**src/rtl/pipe_adder_pkg.sv**
```systemverilog
// pipe_adder_pkg: shared types and elaboration helpers for the pipelined adder.
//   stage_flags_t  : per-stage control/status bits (valid, carry, overflow).
//                    The top wraps it with WIDTH-sized data fields to build
//                    its stage record.
//   chunk_count()  : bits resolved per pipeline stage.
//   config_ok()    : legality of a WIDTH/STAGES pair.
package pipe_adder_pkg;

  // Width-independent part of a stage record. The top builds the full record
  // from this plus its own WIDTH-sized partial sum and remaining operands.
  typedef struct packed {
    logic valid;
    logic carry;
    logic ovf;
  } stage_flags_t;

  // Bits resolved per stage. Guarded so an illegal STAGES=0 reports through
  // config_ok() instead of failing on a divide by zero.
  function automatic int chunk_count(input int width, input int stages);
    return (stages < 1) ? 1 : width / stages;
  endfunction

  function automatic bit config_ok(input int width, input int stages);
    return (width >= 2) && (stages >= 1) && ((width % stages) == 0);
  endfunction

endpackage

```
**src/rtl/pipe_adder_chunk.sv**
```systemverilog
// pipe_adder_chunk: combinational CHUNK-bit ripple adder built from chained
// full-adder cells (each a pair of half adders plus an OR).
//   a, b   : chunk operands
//   cin    : carry into bit 0
//   sum    : chunk sum
//   cout   : carry out of the chunk MSB
//   c_msb  : carry into the chunk MSB (used for signed overflow)
module pipe_adder_chunk #(
  parameter int CHUNK = 4
) (
  input  logic [CHUNK-1:0] a,
  input  logic [CHUNK-1:0] b,
  input  logic             cin,
  output logic [CHUNK-1:0] sum,
  output logic             cout,
  output logic             c_msb
);

  logic [CHUNK:0] carry;

  // The ripple chain lives in one process so the carry vector is not split
  // across many tiny continuous assignments.
  always_comb begin
    sum      = '0;
    carry    = '0;
    carry[0] = cin;
    for (int i = 0; i < CHUNK; i++) begin
      // first half adder: propagate/generate; second: fold in the carry
      sum[i]       = (a[i] ^ b[i]) ^ carry[i];
      carry[i + 1] = (a[i] & b[i]) | ((a[i] ^ b[i]) & carry[i]);
    end
  end

  assign cout  = carry[CHUNK];
  assign c_msb = carry[CHUNK-1];

endmodule

```
**src/rtl/pipe_adder.sv**
```systemverilog
// pipe_adder: pipelined ripple-carry adder, one CHUNK-bit slice resolved per
// stage, with valid/ready handshakes on input and output.
//   clk, rst            : rising-edge clock, synchronous active-high reset
//   in_valid / in_ready : input handshake for operands a, b and cin
//   out_valid/out_ready : output handshake for sum, cout, ovf
//   sum                 : a+b+cin modulo 2^WIDTH
//   cout                : unsigned carry out of the MSB
//   ovf                 : two's-complement signed overflow
// Latency is STAGES cycles; throughput one beat per cycle while out_ready=1.
module pipe_adder
  import pipe_adder_pkg::*;
#(
  parameter int WIDTH  = 16,
  parameter int STAGES = 4
) (
  input  logic             clk,
  input  logic             rst,
  input  logic             in_valid,
  output logic             in_ready,
  input  logic [WIDTH-1:0] a,
  input  logic [WIDTH-1:0] b,
  input  logic             cin,
  output logic             out_valid,
  input  logic             out_ready,
  output logic [WIDTH-1:0] sum,
  output logic             cout,
  output logic             ovf
);

  localparam int CHUNK = chunk_count(WIDTH, STAGES);

  generate
    if (!config_ok(WIDTH, STAGES)) begin : g_bad_config
      $error("pipe_adder: WIDTH must be >= 2, STAGES >= 1, WIDTH %% STAGES == 0");
    end
  endgenerate

  // Stage record: control flags plus the accumulated low sum bits and the
  // operands forwarded for the chunks still to be added.
  typedef struct packed {
    stage_flags_t     flags;
    logic [WIDTH-1:0] psum;
    logic [WIDTH-1:0] rem_a;
    logic [WIDTH-1:0] rem_b;
  } stage_t;

  stage_t stage_reg  [STAGES];
  stage_t stage_next [STAGES];

  // What each stage sees on its input side: the ports for stage 0, the
  // previous stage's registers otherwise.
  logic [STAGES-1:0]            op_valid;
  logic [STAGES-1:0]            op_cin;
  logic [STAGES-1:0][WIDTH-1:0] op_a;
  logic [STAGES-1:0][WIDTH-1:0] op_b;
  logic [STAGES-1:0][WIDTH-1:0] op_psum;

  logic [STAGES-1:0][CHUNK-1:0] ch_sum;
  logic [STAGES-1:0]            ch_cout;
  logic [STAGES-1:0]            ch_cmsb;

  // load[i]: stage i captures its input this cycle. load[STAGES] is the
  // consumer; an empty stage always loads, so bubbles collapse.
  logic [STAGES:0] load;

  generate
    for (genvar gi = 0; gi < STAGES; gi++) begin : g_stage
      if (gi == 0) begin : g_first
        assign op_valid[gi] = in_valid;
        assign op_cin[gi]   = cin;
        assign op_a[gi]     = a;
        assign op_b[gi]     = b;
        assign op_psum[gi]  = '0;
      end else begin : g_next
        assign op_valid[gi] = stage_reg[gi-1].flags.valid;
        assign op_cin[gi]   = stage_reg[gi-1].flags.carry;
        assign op_a[gi]     = stage_reg[gi-1].rem_a;
        assign op_b[gi]     = stage_reg[gi-1].rem_b;
        assign op_psum[gi]  = stage_reg[gi-1].psum;
      end

      pipe_adder_chunk #(
        .CHUNK (CHUNK)
      ) u_chunk (
        .a     (op_a[gi][gi*CHUNK +: CHUNK]),
        .b     (op_b[gi][gi*CHUNK +: CHUNK]),
        .cin   (op_cin[gi]),
        .sum   (ch_sum[gi]),
        .cout  (ch_cout[gi]),
        .c_msb (ch_cmsb[gi])
      );
    end
  endgenerate

  always_comb begin
    load         = '0;
    load[STAGES] = out_ready;
    for (int i = STAGES - 1; i >= 0; i--) begin
      load[i] = !stage_reg[i].flags.valid || load[i + 1];
    end
  end

  // Next record per stage. The ovf flag is only meaningful in the last stage,
  // where the chunk MSB is the word MSB.
  always_comb begin
    for (int i = 0; i < STAGES; i++) begin
      stage_next[i]                        = '0;
      stage_next[i].flags.valid            = op_valid[i];
      stage_next[i].flags.carry            = ch_cout[i];
      stage_next[i].flags.ovf              = ch_cout[i] ^ ch_cmsb[i];
      stage_next[i].psum                   = op_psum[i];
      stage_next[i].psum[i*CHUNK +: CHUNK] = ch_sum[i];
      stage_next[i].rem_a                  = op_a[i];
      stage_next[i].rem_b                  = op_b[i];
    end
  end

  always_ff @(posedge clk) begin
    if (rst) begin
      for (int i = 0; i < STAGES; i++) begin
        stage_reg[i] <= '0;
      end
    end else begin
      for (int i = 0; i < STAGES; i++) begin
        if (load[i]) begin
          stage_reg[i] <= stage_next[i];
        end
      end
    end
  end

  assign in_ready  = load[0];
  assign out_valid = stage_reg[STAGES-1].flags.valid;
  assign sum       = stage_reg[STAGES-1].psum;
  assign cout      = stage_reg[STAGES-1].flags.carry;
  assign ovf       = stage_reg[STAGES-1].flags.ovf;

endmodule

```
**config.mk**
```make
export PLATFORM = asap7
export DESIGN_NAME = pipe_adder
export DESIGN_NICKNAME = d
export VERILOG_FILES = /design/src/rtl/pipe_adder_pkg.sv /design/src/rtl/pipe_adder_chunk.sv /design/src/rtl/pipe_adder.sv
export SDC_FILE = /design/constraint.sdc
export NUM_CORES = 1
export LEC_CHECK = 0
export BUFFER_PORTS_ARGS = -buffer_cell BUFx2_ASAP7_75t_R
export CORE_ASPECT_RATIO = 1.75
export CORE_UTILIZATION = 52
export CORNER = BC
export DETAILED_ROUTE_END_ITERATION = 16
export GPL_TIMING_DRIVEN = 0
export PLACE_DENSITY = 0.82
export SETUP_SLACK_MARGIN = 50.0
export SYNTH_ARGS = -nofsm -noshare
export SYNTH_HDL_FRONTEND = slang
export SYNTH_HIERARCHICAL = 1
export SYNTH_MINIMUM_KEEP_SIZE = 0
export SYNTH_SLANG_ARGS = --single-unit
```
**constraint.sdc**
```tcl
# times in ps, capacitances in fF
create_clock -name clk -period 220 [get_ports clk]
set_clock_uncertainty 10 [all_clocks]
set_input_delay 44 -clock clk [delete_from_list [all_inputs] [get_ports clk]]
set_output_delay 44 -clock clk [all_outputs]
set_load 0.5 [all_outputs]
```
==> results of run 1 <==
-- logic make-up after synthesis --
logic type | share of synthesized area [%]
buf+inv | 15.1
compound gates | 24.7
flops | 52.1
fa+ha+maj | 6.01
simple gates | 1.88
xor+xnor | 0.295
-- tightest hold or removal path: cells and delay by family --
kind | cells | cell delay, ps
compound gates | 1 | 7
buf+inv | 2 | 26
-- Yosys cell counts --
cell type  number  area share (%)
BUFx6f          3            0.81
NAND2x1         1            0.16
INVx1          84             6.8
NOR2x1          1            0.16
OA21x2          1            0.19
BUFx2          13             1.7
OAI21x1         1            0.21
DFFHQNx1       97              52
XNOR2x2         1            0.30
AOI21x1         2            0.43
OR3x1           1            0.16
AO21x1          1            0.16
NOR3x2          1            0.54
BUFx4f          3            0.64
OAI22x1        64              17
OR2x2           3            0.48
AO32x2         10             2.4
OR4x1           2            0.38
FAx1           16             6.0
AO32x1         19             4.1
BUFx3           5            0.81
INVx3          32             4.3
-- power by group through the flow --
stage | Combinational [mW] | Sequential (mW) | Clock (mW)
floorplan | 0.106 | 0.749 | 0
global placement | 0.134 | 0.751 | 0
detailed placement | 0.136 | 0.752 | 0
CTS | 0.157 | 0.726 | 0.418
global route | 0.183 | 0.727 | 0.438
finish | 0.176 | 0.725 | 0.419
-- repair_timing --
| action | 4_1_cts | 5_1_grt |
|---|---|---|
| gates resized for setup | 57 | 31 |
| setup buffers | 23 | 37 |
| hold endpoints to repair | 26 | 1 |
| pin swaps | 20 | 42 |
| hold buffers | 25 | 1 |
| endpoints found under the setup margin | 76 | 108 |
| gates cloned | 3 | 3 |
-- how the worst min path moves through the flow --
stage          slack [ps]          endpoint
2_1_floorplan          23  stage_reg[1][11]
3_3_place_gp           24  stage_reg[1][27]
3_5_place_dp           25  stage_reg[1][26]
4_1_cts               0.6  stage_reg[0][13]
5_1_grt                 4  stage_reg[2][50]
6_report                6  stage_reg[2][50]
-- per-layer routing --
metal  wire length [um]  GRT usage, %  share of wire, %
M4                   43          2.06               4.1
M3                  639          20.2                61
M2                  312          13.2                30
M6                    0             0                 0
M7                    0             0                 0
M5                   48          3.61               4.6
-- final cells by class --
class / count / area, um^2 / share of cell area (%)
Sequential cell: 97 / 28.3 / 37.7
Multi-Input combinational cell: 124 / 18.2 / 24.2
Timing Repair Buffer: 147 / 13.5 / 17.9
Inverter: 116 / 6.39 / 8.50
Buffer: 24 / 4.05 / 5.40
Tap cell: 98 / 2.86 / 3.80
Clock buffer: 11 / 1.47 / 1.96
Clock inverter: 5 / 0.423 / 0.563
-- metrics by stage --
stage	hold WS (ps)	std cells	TNS, ps	total power, mW
floorplan	23.4	361	-42.0	0.855
global placement	24.2	514	-86.4	0.885
detailed placement	24.6	514	-99.5	0.888
CTS	0.572	581	-81.2	1.30
global route	3.90	622	-117	1.35
finish	6.38	622	-75.1	1.32
==> impl_metrics.ini, run 1 <==
[run_status]
status = complete, but fails checks
violations = negative setup slack

[critical_path]
start_kind = flop
crit_end = stage_reg[2][43]
path_delay_family = adder cells
cp_slowest_stage_delay_ps = 47
criticalPathCategory = flop to flop
r2r_slack_ps = -26
worst-path-max-fanout = 2
ff2ff_path_depth = 11
endpoint_kind = flop
cp.required_ps = 248
critPathLaunch = stage_reg[1][8]
path_depth = 11
r2r-end = stage_reg[2][43]
cp.arrival_ps = 273
cp_slowest_cell = FAx1
rr_startpoint = stage_reg[1][8]
path_cells = INVx1 > FAx1 > INVx3 > FAx1 > INVx3 > FAx1 > INVx3 > FAx1 > INVx3 > INVx2 > OAI22x1
path_buf_inv = 6

[routing]
drt_iter0_markers = 80
wire_per_inst_um = 1.68
finalWirelength_um = 1040
vias = 3566
postRouteAntennaNets = 0
firstDrtPassIters = 4
post-route-drc-count = 0
vias_per_cell = 5.73

[layout]
area_growth_pct = 38.3
drive_above_1_share_pct = 48.9
final_util_pct = 74.0
largest_reg_flops = 97
fin_nets = 572
diodes = 0
final_common_cell = DFFHQNx1
fillers = 453
fin_area_um2 = 75.1
layout_common_cells = 96 x DFFHQNx1, 80 x BUFx2, 67 x INVx1, 64 x OAI22x1, 52 x BUFx3

[floorplanning]
rows = 49
initial_utilization_pct = 53.5
core_area_um2 = 101
ioPinCount = 57
dieArea_um2 = 151
fp.dieH_um = 15.5
die_w_um = 9.73

[clock_tree]
numCtsBuffers = 9
clkTransAtPathRegs_ps = 23
cts_max_level = 3
cts_root_buf = BUFx4
clk_latency_ps = 49
clk_path_buf_depth = 2
cts_sinks = 97
cts_tree = built

[logic_synthesis]
syn_nets = 414
synth_seq_cells = 97
syn_area_per_cell_um2 = 0.150
synth_cells = 361
ys_seq_area_share_pct = 52.1
synth_area_um2 = 54.3
yosysWarningCount = 36
synth_cell_types = 22

[worst_hold_path]
hold_path.startpoint = rst
hold_depth = 3
hp-class = primary input to flop

[grt]
grt_first_pass_wirelength_um = 1580
grt_pass1_vias = 3520
gr-total-overflow = 0
grt_max_degree = 17
track_usage_pct = 8.18

[timing]
setup_ws_ps = -25.7
relSlewSlack_pct = 83.1
hold_violations = 0
fmax_mhz = 4070
period_needed_ps = 246
drv_slew = 0
period_share_pct = 112
worst_pin_slew_ps = 54.1
setup_violations = 5
rsz0062_at_grt = true

[power_and_ir_drop]
power_leakage_nw = 53.0
p_sw_mw = 0.345
combPwrFrac_pct = 13.4
internal-power_mw = 0.975
netSwitchingFraction_pct = 26.2
cellPowerDensity_nw_per_um2 = 17600
power_frac_clock_pct = 31.7
ir_drop_mv = 5.76
p_seq_share_pct = 54.9

[placed_design]
pre_cts_ws_ps = -29.5
place.gp.congestion = 0.513
port_buffers = 55
dpl.hpwl_um = 689
placed_area_um2 = 62.2

[run]
cap_violations = 0
No activity file was read; power rests on OpenSTA's default activity.
==> run 2: changes to the inputs <==
CORE_UTILIZATION = 55   (was 52)
PLACE_DENSITY = 0.83   (was 0.82)
clock period = 288 ps   (was 220 ps; I/O delays follow)
==> impl_metrics.ini, run 2 (synthesized netlist as in run 1, its figures left out) <==
[routing]
firstDrtPassIters = 4
finalWirelength_um = 848
wire_per_inst_um = 1.57
vias = 3177
drt_iter0_markers = 60
vias_per_cell = 5.87
wl_m4_um = 64
post-route-drc-count = 0
wl_m2_um = 244
dr_wl_m3_um = 490
postRouteAntennaNets = 0

[clock_tree]
clkTransAtPathRegs_ps = 24
clk_path_buf_depth = 2
cts_sinks = 97
cts_max_level = 3
cts_tree = built
numCtsBuffers = 9
cts_root_buf = BUFx4
clk_latency_ps = 50

[placed_design]
port_buffers = 55
place.gp.congestion = 0.525
dpl.hpwl_um = 670
pre_cts_ws_ps = 26.3

[grt]
gr-total-overflow = 0
track_usage_pct = 7.79
grt_max_degree = 18
grt_first_pass_wirelength_um = 1410
grt_pass1_vias = 3329

[timing]
worst_pin_slew_ps = 59.2
period_needed_ps = 245
relSlewSlack_pct = 81.5
rsz0062_at_grt = true
setup_violations = 0
fin_setup_tns_ps = 0
setup_ws_ps = 42.6
hold_slack_ps = 3.82
hold_violations = 0
fmax_mhz = 4070
drv_slew = 0
period_share_pct = 85.2

[layout]
drive_above_1_share_pct = 35.7
fin_nets = 493
final_util_pct = 67.0
final_common_cell = DFFHQNx1
area_growth_pct = 19.2
diodes = 0
layout_common_cells = 96 x DFFHQNx1, 82 x INVx1, 66 x BUFx2, 64 x OAI22x1, 33 x INVx3
largest_reg_flops = 97

[critical_path]
cp_slowest_cell = FAx1
path_cells = INVx1 > FAx1 > INVx3 > FAx1 > INVx3 > FAx1 > INVx3 > FAx1 > INVx3 > INVx2 > OAI22x1
path_buf_inv = 6
criticalPathCategory = flop to flop
start_kind = flop
endpoint_kind = flop
path_delay_family = adder cells
cp.required_ps = 313
cp_slowest_stage_delay_ps = 44
worst-path-max-fanout = 2
cp.arrival_ps = 271

[run]
cap_violations = 0

[run_status]
status = finished clean

[floorplanning]
fp.dieH_um = 15.1
die_w_um = 9.51
initial_utilization_pct = 56.2
ioPinCount = 57
rows = 48
core_area_um2 = 96.6
dieArea_um2 = 144

[power_and_ir_drop]
power_leakage_nw = 36.7
ir_drop_mv = 3.68
fin_total_pwr_mw = 1.00
cellPowerDensity_nw_per_um2 = 15500

[worst_hold_path]
hp-class = primary input to flop
==> run 2: cell count changes in the layout (fill, tap and decap cells not counted), moves of 6 or more <==
cell / delta
BUFx12f: -13
BUFx2: -14
BUFx6f: -19
INVx3: -11
BUFx3: -34
INVx2: -6
INVx1: +15
==> run 2: worst paths after layout <==
kind,start,endpoint,slack (ps),cells past startpoint
max,stage_reg[1][24],stage_reg[2][43],43,11
max reg2reg,stage_reg[1][24],stage_reg[2][43],43,11
min reg2reg,stage_reg[0][31],stage_reg[1][31],24,1
min,rst,stage_reg[0][50],4,2
==> run 2: cell type report <==
type,instances,area [um^2]
Inverter,116,6.04
Tap cell,96,2.80
Multi-Input combinational cell,124,17.8
Clock inverter,5,0.714
Buffer,24,2.25
Sequential cell,97,28.3
Timing Repair Buffer,68,5.22
Clock buffer,11,1.59
Fill cell,467,31.8
==> run 2: metal layers <==
| metal | part of all wire (%) | track usage, % | up-vias |
|---|---|---|---|
| M5 | 5.7 | 3.46 | 0 |
| M7 | 0 | 0 | - |
| M4 | 7.5 | 3.17 | 43 |
| M6 | 0 | 0 | 0 |
| M3 | 58 | 18.3 | 146 |
| M1 | - | - | 1298 |
| M2 | 29 | 12.6 | 1690 |
==> run 2: report_power, final <==
| group | switching, mW | internal [mW] |
|---|---|---|
| combinational | 0.0546 | 0.0497 |
| clock | 0.186 | 0.159 |
| sequential | 0.0207 | 0.533 |
==> run 2: what timing repair did <==
| action | in CTS | in global routing |
|---|---|---|
| cloned | 0 | 0 |
| pin swaps | 5 | 3 |
| gates resized for setup | 5 | 3 |
| setup endpoints to repair | 4 | 5 |
| setup buffers | 9 | 4 |
| hold buffers | 0 | 0 |
==> run 2: per-stage QoR <==
| step | cells | cell area, um^2 |
|---|---|---|
| floorplan | 361 | 54.3 |
| global placement | 512 | 61.1 |
| detailed placement | 512 | 61.1 |
| CTS | 537 | 64.3 |
| global route | 541 | 64.7 |
| finish | 541 | 64.7 |
